[src/rtl/conv_param_loader_pkg.sv]
// conv_param_loader_pkg: loader FSM state encodings and per-layer default geometry.
package conv_param_loader_pkg;

    typedef enum logic [2:0] {
        S_LOAD_W  = 3'd0,
        S_DRAIN_W = 3'd1,
        S_LOAD_B  = 3'd2,
        S_DRAIN_B = 3'd3,
        S_DONE    = 3'd4
    } state_e;

    localparam int DEF_NUM_CH   = 6;
    localparam int DEF_KERNEL_K = 5;
    localparam int DEF_W_WIDTH  = 8;
    localparam int DEF_B_WIDTH  = 32;

endpackage

[src/rtl/conv_param_loader_rom_tag_pipe.sv]
// conv_param_loader_rom_tag_pipe: LAT+1 stage {valid, index} shift register that tracks each ROM read
// until its data is due, so the capture side knows which bank slot the word belongs to.
module conv_param_loader_rom_tag_pipe #(
    parameter int LAT = 1,
    parameter int IW  = 8
) (
    input  logic          clk,
    input  logic          rst,
    input  logic          v_i,
    input  logic [IW-1:0] idx_i,
    output logic          v_o,
    output logic [IW-1:0] idx_o
);

    logic [LAT:0]         v_q;
    logic [LAT:0][IW-1:0] idx_q;

    always_ff @(posedge clk or posedge rst) begin
        if (rst) begin
            v_q   <= '0;
            idx_q <= '0;
        end else begin
            v_q[0]   <= v_i;
            idx_q[0] <= idx_i;
            for (int k = 1; k <= LAT; k++) begin
                v_q[k]   <= v_q[k-1];
                idx_q[k] <= idx_q[k-1];
            end
        end
    end

    assign v_o   = v_q[LAT];
    assign idx_o = idx_q[LAT];

endmodule

[src/rtl/conv_param_loader.sv]
// conv_param_loader: streams conv weights and biases from two synchronous ROMs into flat banks and
// gates pixel valid until loaded. Define CONV_LOADER_CHECKSUM_EN to add the running checksum port.
module conv_param_loader
    import conv_param_loader_pkg::*;
#(
    parameter int NUM_CH   = DEF_NUM_CH,
    parameter int KERNEL_K = DEF_KERNEL_K,
    parameter int W_WIDTH  = DEF_W_WIDTH,
    parameter int B_WIDTH  = DEF_B_WIDTH,
    parameter int ROM_LAT  = 1,
    parameter int W_ADDR_W = 8,
    parameter int B_ADDR_W = 3
) (
    input  logic                              clk,
    input  logic                              rst,
    input  logic                              reload_i,
    output logic [W_ADDR_W-1:0]               w_rom_addr_o,
    input  logic [W_WIDTH-1:0]                w_rom_q_i,
    output logic [B_ADDR_W-1:0]               b_rom_addr_o,
    input  logic [B_WIDTH-1:0]                b_rom_q_i,
    output logic [NUM_CH*KERNEL_K*KERNEL_K*W_WIDTH-1:0] weights_flat_o,
    output logic [NUM_CH*B_WIDTH-1:0]         biases_flat_o,
    output logic                              busy_o,
    output logic                              ready_o,
    output logic                              load_done_o,
    input  logic                              valid_in_i,
    output logic                              valid_out_o
`ifdef CONV_LOADER_CHECKSUM_EN
    ,
    output logic [31:0]                       checksum_o
`endif
);

    localparam int TAPS  = KERNEL_K * KERNEL_K;
    localparam int N_W   = NUM_CH * TAPS;
    localparam int N_B   = NUM_CH;
    localparam int DRAIN = ROM_LAT + 1;

    state_e              state_q, state_d;
    logic [15:0]         idx_q, idx_d;
    logic [W_ADDR_W-1:0] w_addr_q, w_addr_d, w_tag;
    logic [B_ADDR_W-1:0] b_addr_q, b_addr_d, b_tag;
    logic                w_tag_v, b_tag_v, w_issue, b_issue;
    logic                busy_q, busy_d, ready_q, ready_d, done_q, done_d;
    logic [N_W*W_WIDTH-1:0] w_bank_q;
    logic [N_B*B_WIDTH-1:0] b_bank_q;

    always_comb begin
        w_issue  = state_q == S_LOAD_W;
        b_issue  = state_q == S_LOAD_B;
        w_addr_d = w_issue ? idx_q[W_ADDR_W-1:0] : w_addr_q;
        b_addr_d = b_issue ? idx_q[B_ADDR_W-1:0] : b_addr_q;
        state_d  = state_q;
        idx_d    = idx_q + 16'd1;
        unique case (state_q)
            S_LOAD_W:  if (idx_q == 16'(N_W - 1))   begin state_d = S_DRAIN_W; idx_d = '0; end
            S_DRAIN_W: if (idx_q == 16'(DRAIN - 1)) begin state_d = S_LOAD_B;  idx_d = '0; end
            S_LOAD_B:  if (idx_q == 16'(N_B - 1))   begin state_d = S_DRAIN_B; idx_d = '0; end
            S_DRAIN_B: if (idx_q == 16'(DRAIN - 1)) begin state_d = S_DONE;    idx_d = '0; end
            S_DONE: begin
                idx_d = '0;
                if (reload_i) state_d = S_LOAD_W;
            end
            default: begin
                state_d = S_LOAD_W;
                idx_d   = '0;
            end
        endcase
        busy_d  = state_d != S_DONE;
        ready_d = state_d == S_DONE;
        done_d  = ready_d && state_q != S_DONE;
    end

    always_ff @(posedge clk or posedge rst) begin
        if (rst) begin
            state_q  <= S_LOAD_W;
            idx_q    <= '0;
            w_addr_q <= '0;
            b_addr_q <= '0;
            busy_q   <= 1'b0;
            ready_q  <= 1'b0;
            done_q   <= 1'b0;
        end else begin
            state_q  <= state_d;
            idx_q    <= idx_d;
            w_addr_q <= w_addr_d;
            b_addr_q <= b_addr_d;
            busy_q   <= busy_d;
            ready_q  <= ready_d;
            done_q   <= done_d;
        end
    end

    // Tags enter on the same edge that registers the address, so they emerge exactly when data is due.
    conv_param_loader_rom_tag_pipe #(.LAT(ROM_LAT), .IW(W_ADDR_W)) u_w_tags (
        .clk   (clk),
        .rst   (rst),
        .v_i   (w_issue),
        .idx_i (idx_q[W_ADDR_W-1:0]),
        .v_o   (w_tag_v),
        .idx_o (w_tag)
    );

    conv_param_loader_rom_tag_pipe #(.LAT(ROM_LAT), .IW(B_ADDR_W)) u_b_tags (
        .clk   (clk),
        .rst   (rst),
        .v_i   (b_issue),
        .idx_i (idx_q[B_ADDR_W-1:0]),
        .v_o   (b_tag_v),
        .idx_o (b_tag)
    );

    always_ff @(posedge clk or posedge rst) begin
        if (rst) begin
            w_bank_q <= '0;
            b_bank_q <= '0;
        end else begin
            if (w_tag_v) w_bank_q[int'(w_tag)*W_WIDTH +: W_WIDTH] <= w_rom_q_i;
            if (b_tag_v) b_bank_q[int'(b_tag)*B_WIDTH +: B_WIDTH] <= b_rom_q_i;
        end
    end

`ifdef CONV_LOADER_CHECKSUM_EN
    logic [31:0] sum_q;

    always_ff @(posedge clk or posedge rst) begin
        if (rst)
            sum_q <= '0;
        else if (state_q == S_DONE && reload_i)
            sum_q <= '0;
        else
            sum_q <= sum_q + (w_tag_v ? 32'(signed'(w_rom_q_i)) : 32'd0)
                           + (b_tag_v ? 32'(signed'(b_rom_q_i)) : 32'd0);
    end

    assign checksum_o = sum_q;
`endif

    assign w_rom_addr_o   = w_addr_q;
    assign b_rom_addr_o   = b_addr_q;
    assign weights_flat_o = w_bank_q;
    assign biases_flat_o  = b_bank_q;
    assign busy_o         = busy_q;
    assign ready_o        = ready_q;
    assign load_done_o    = done_q;
    assign valid_out_o    = valid_in_i & ready_q;

endmodule

[config.mk]
export PLATFORM = asap7
export DESIGN_NAME = conv_param_loader
export DESIGN_NICKNAME = d
export VERILOG_FILES = /design/src/rtl/conv_param_loader_pkg.sv /design/src/rtl/conv_param_loader_rom_tag_pipe.sv /design/src/rtl/conv_param_loader.sv
export SDC_FILE = /design/constraint.sdc
export NUM_CORES = 2
export LEC_CHECK = 0
export BUFFER_PORTS_ARGS = -buffer_cell BUFx2_ASAP7_75t_R
export CORE_AREA = 1 1 48.8 49
export CORNER = WC
export CTS_CLUSTER_SIZE = 10
export DETAILED_ROUTE_END_ITERATION = 6
export DIE_AREA = 0 0 49.8 50
export GPL_TIMING_DRIVEN = 0
export PLACE_DENSITY = 0.64
export SETUP_SLACK_MARGIN = 10.0
export SYNTH_ARGS = -nofsm -noshare
export SYNTH_HDL_FRONTEND = slang
export SYNTH_SLANG_ARGS = --single-unit
[constraint.sdc]
# times in ps, capacitances in fF
create_clock -name clk -period 9180 [get_ports clk]
set_input_delay 459 -clock clk [delete_from_list [all_inputs] [get_ports clk]]
set_output_delay 459 -clock clk [all_outputs]
set_load 2 [all_outputs]
== Word level (Yosys, flattened, before mapping) ==
Cells that the tools add are included.

* Add/subtract/negate cells: 3
* Multipliers: 0
* Div/mod/pow operators: 0
* $lt $le $gt $ge: 0
* Equality and inequality tests: 10
* Shift-type cells: 4
* Mux-type cells: 12
* Bitwise operators: 1
* Reductions and logical operators: 3

{| class="wikitable"
|+ Operators with widths
! cell !! number
|-
| $bwmux W1200 || 1
|-
| $shift A8 B33 Y1200 const A || 1
|-
| $shiftx A8 B33 Y1200 || 1
|-
| $bwmux W192 || 1
|-
| $shift A32 B33 Y192 const A || 1
|-
| $shiftx A32 B33 Y192 || 1
|-
| $mux W16 || 3
|-
| $pmux W16 S3 || 1
|-
| $neg A11 Y33 || 1
|-
| $neg A8 Y33 || 1
|-
| $add A16 B1 Y16 const B || 1
|-
| $eq A16 B1 Y1 const B || 1
|-
| $eq A16 B3 Y1 const B || 1
|-
| $eq A16 B8 Y1 const B || 1
|-
| $mux W3 || 5
|-
| $pmux W3 S5 || 1
|-
| $eq A3 B2 Y1 const B || 2
|-
| $eq A3 B3 Y1 const B || 2
|-
| $ne A3 B3 Y1 const B || 2
|-
| $eq A3 B1 Y1 const B || 1
|-
| $logic_not A3 Y1 || 1
|-
| $reduce_or A2 Y1 || 1
|-
| $and A1 B1 Y1 || 1
|-
| $logic_and A1 B1 Y1 || 1
|}

* Bits in registers: 1451
* Latch bits: 0
* RAM bits: 0
* Memory bits (read-only): 0
* Bits of input ports: 44
* Output and inout bits: 1407
* Memories kept: 0

== Logic depth before layout (Yosys ltp) ==
* Depth in word-level cells: 5
* Gate-level depth with buffers: 10
* Gate-level depth less buffers: 5

== Modules after synthesis ==
From an unflattened synthesis, not the netlist that was laid out.

* Cells, all modules: 6738
* Area, all modules: 955.048 um2

{| class="wikitable"
|+ By module, submodules not included
! module !! times used !! cells an instance !! area each (um2) !! sequential area each (um2)
|-
| conv_param_loader || 1 || 6671 || 942.262 || 539.810
|-
| conv_param_loader_rom_tag_pipe (u_w_tags) || 1 || 46 || 8.835 || 6.823
|-
| conv_param_loader_rom_tag_pipe (u_b_tags) || 1 || 21 || 3.951 || 3.033
|}

== Worst setup path before layout ==
No wires, ideal clock.

* Path kind: input-to-output
* From: in valid_in_i
* To: out valid_out_o
* Data arrival time: 487.7 ps
* Path slack: 8233.3 ps
* Cell stages on the path: 1
* Cells stage by stage: AND2x2

* Longest elaborated chain between the ends: 1

{| class="wikitable"
|+ RTL lines
! item !! line !! RTL
|-
| start, declared || conv_param_loader.sv:26 || <nowiki>input logic valid_in_i,</nowiki>
|-
| $and A1 B1 Y1 || conv_param_loader.sv:146 || <nowiki>assign valid_out_o = valid_in_i & ready_q;</nowiki>
|-
| end, declared || conv_param_loader.sv:27 || <nowiki>output logic valid_out_o</nowiki>
|}

No other way between the ends.

== Worst setup path in the final report ==
Ends and elaborated chain as after synthesis.

==> out/results.ini <==
[sta]
hold_violations=0
fin_crit_sh=0.109
max-slew-margin-rel=0.141
tightest_slew_ps=275
period_minus_slack_ps=1004
skew_ps=21.4
finalSetupViolations=0
slew_violations=0
timing.fmax_mhz=996
setup-tns-final_ps=0
rsz0062_at_grt=no

[clocking]
cts_root_buffer=BUFx16f
clkTransAtPathRegs_ps=17
cts_tree=built
ctsHoldBuffers=0
cts.sinks=1444
cts_buffers=162
clockBufferDepth=3
insertion_delay_ps=161
post_cts_resized=0
postCtsSetupBuffers=0
cts-htree-levels=4

[grt]
grt-ovfl-total=0
grt_pass1_wl_mm=49.6
track_usage=0.172
grt_max_degree=41
grt_pass1_vias=66173

[route]
vias=79608
wl_per_cell_um=3.66
ant_nets=0
drc=0
wl_mm=37.2
dr.pass1.iters=5
drt_iter0_markers=2205
vias_per_cell=7.83

[finish]
final_cells=10167
drive_gt1_frac=0.261
fin_nets=9756
diodes=0
syn_to_final_growth_pct=28.5

[setup_path]
worst_ep_required_time_ps=8721
r2r_setup_slack_ps=8472
worstPathMaxFanout=1
worst-r2r-cell-count=9
arrival_ps=545
path_class=input port to primary output
worst_setup_path_start_kind=input port
critPathCaptureType=primary output
r2r_end=weights_flat_o[835]
r2r-start=u_b_tags.idx_o[1]

[placed_design]
placed_cells=9991
gp_congestion=0.613
port-buffer-count=1448
hpwl_mm=29.1

[die]
placeableCoreArea_um2=2280
placement_rows=177
die_h_um=50
die_area_um2=2490
fp.dieW_um=49.8
initial_core_util=0.417
io_pins=1451

[yosys]
synth_fa_ha_area_frac=0
syn_area_per_cell_um2=0.144
synth_top_area_cell=DFFASRHQNx1
ys.flop_type=DFFASRHQNx1
synth_xor_area_frac=0.00118
yosysMostFrequentCell=INVx1
yosysWarnings=1
post_synth_and_or_nand_nor_area_fraction=0.165
postSynthCellCount=6615
async_flop_share=1.00
yosysSeqAreaShare=0.576
syn_area_um2=950
yosys-top-cells-count=INVx1 (1449), DFFASRHQNx1 (1444), AO21x1 (995)
synth_compound_area_frac=0.152
synthTopCellsByArea=DFFASRHQNx1 (58%), AO21x1 (9.2%), INVx1 (6.7%)
synthDominantCellAreaShare=0.576
synth_comb_area_leader=simple AND/OR/NAND/NOR gates
synth_cell_types=37
synth-seq-cells=1444

[power]
power.total_mw=0.664
p_leak_nw=13700
peakVddDrop_uv=283
power.density_nw_per_um2=544

[min_path]
worstHoldEndpoint=u_b_tags.idx_o[1]
hold_depth=1
hp-start=u_b_tags.idx_q[1]
worstHoldPathType=flip-flop to flip-flop

[run_status]
status=completed

[run]
cap_violations=0

power breakdown:
group          leakage [nW]  switching (mW)  internal [mW]  total (mW)
Sequential             3150          0.0190          0.185       0.207
Combinational          8840           0.150         0.0912       0.250
Clock                  1690          0.0611          0.144       0.206
through the flow:
step	utilization	hold slack [ps]	area (um^2)	setup slack (ps)
after floorplan	-	67.2	1010	1573
after global placement	0.496	68.7	1130	-758
after detailed placement	0.502	68.6	1150	8175
after CTS	0.535	55.9	1220	8175
after global routing	0.535	57.5	1220	8175
final	0.535	53.6	1220	8176
layout by cell type (no fill, tap or decap), types with 63 or more instances in the layout:
cell / instances
NOR2x1: 544
BUFx3: 90
OR3x1: 174
AND4x1: 63
NAND2x1: 202
AND2x2: 79
AO21x1: 995
DFFASRHQNx1: 1444
OA21x2: 243
TIEHIx1: 1444
OAI21x1: 169
AND3x1: 455
OR4x1: 155
BUFx24: 166
BUFx2: 1840
INVx1: 1448
state kept, by name, summed over array words and instances (netlist names):
register	count
biases_flat_o	192
busy_o	1
u_w_tags.idx_q	6
state_q	2
idx_q	16
u_b_tags.idx_q	2
w_rom_addr_o	8
u_b_tags.idx_o	2
ready_o	1
u_b_tags.v_q	2
weights_flat_o	1200
load_done_o	1
b_rom_addr_o	3
u_w_tags.idx_o	6
u_w_tags.v_q	2
how the worst max path moves through the flow:
| stage | from | endpoint | slack (ps) | depth (start not counted) |
|---|---|---|---|---|
| CTS | valid_in_i | valid_out_o | 8175 | 3 |
| detailed placement | valid_in_i | valid_out_o | 8175 | 3 |
| finish | valid_in_i | valid_out_o | 8176 | 3 |
| floorplan | rst | b_rom_addr_o[0] | 1573 | 1 |
| global placement | rst | weights_flat_o[1044] | -758 | 2 |
| global route | valid_in_i | valid_out_o | 8175 | 3 |
layout make-up:
class | count | area, um^2
Buffer | 486 | 37.0
Clock buffer | 167 | 72.9
Clock inverter | 9 | 2.55
Fill cell | 11956 | 1060
Inverter | 1450 | 63.5
Multi-Input combinational cell | 3234 | 302
Sequential cell | 1444 | 547
Tap cell | 443 | 12.9
Tie cell | 1444 | 63.2
Timing Repair Buffer | 1490 | 119
routing by layer:
layer,up-vias,global-route usage,wire [um]
M7,-,0,1
M6,2,0,10
M5,26,0.0505,1900
M4,1444,0.0919,6470
M3,8349,0.341,17400
M2,44422,0.371,11500
M1,25365,-,-
kinds of logic (layout without fill, tap and decap cells):
group | after synthesis | count (layout)
buffers and inverters | 1936 | 3602
AND/OR/NAND/NOR | 1733 | 1733
AO/OA/AOI/OAI | 1494 | 1494
flip-flops | 1444 | 1444
XOR/XNOR | 7 | 7
other | 1 | 1444
critical path, stage by stage:
cell and delay (ps):
BUFx2 25, AND2x2 28, BUFx2 33
No activity file was read; power rests on OpenSTA's default activity.
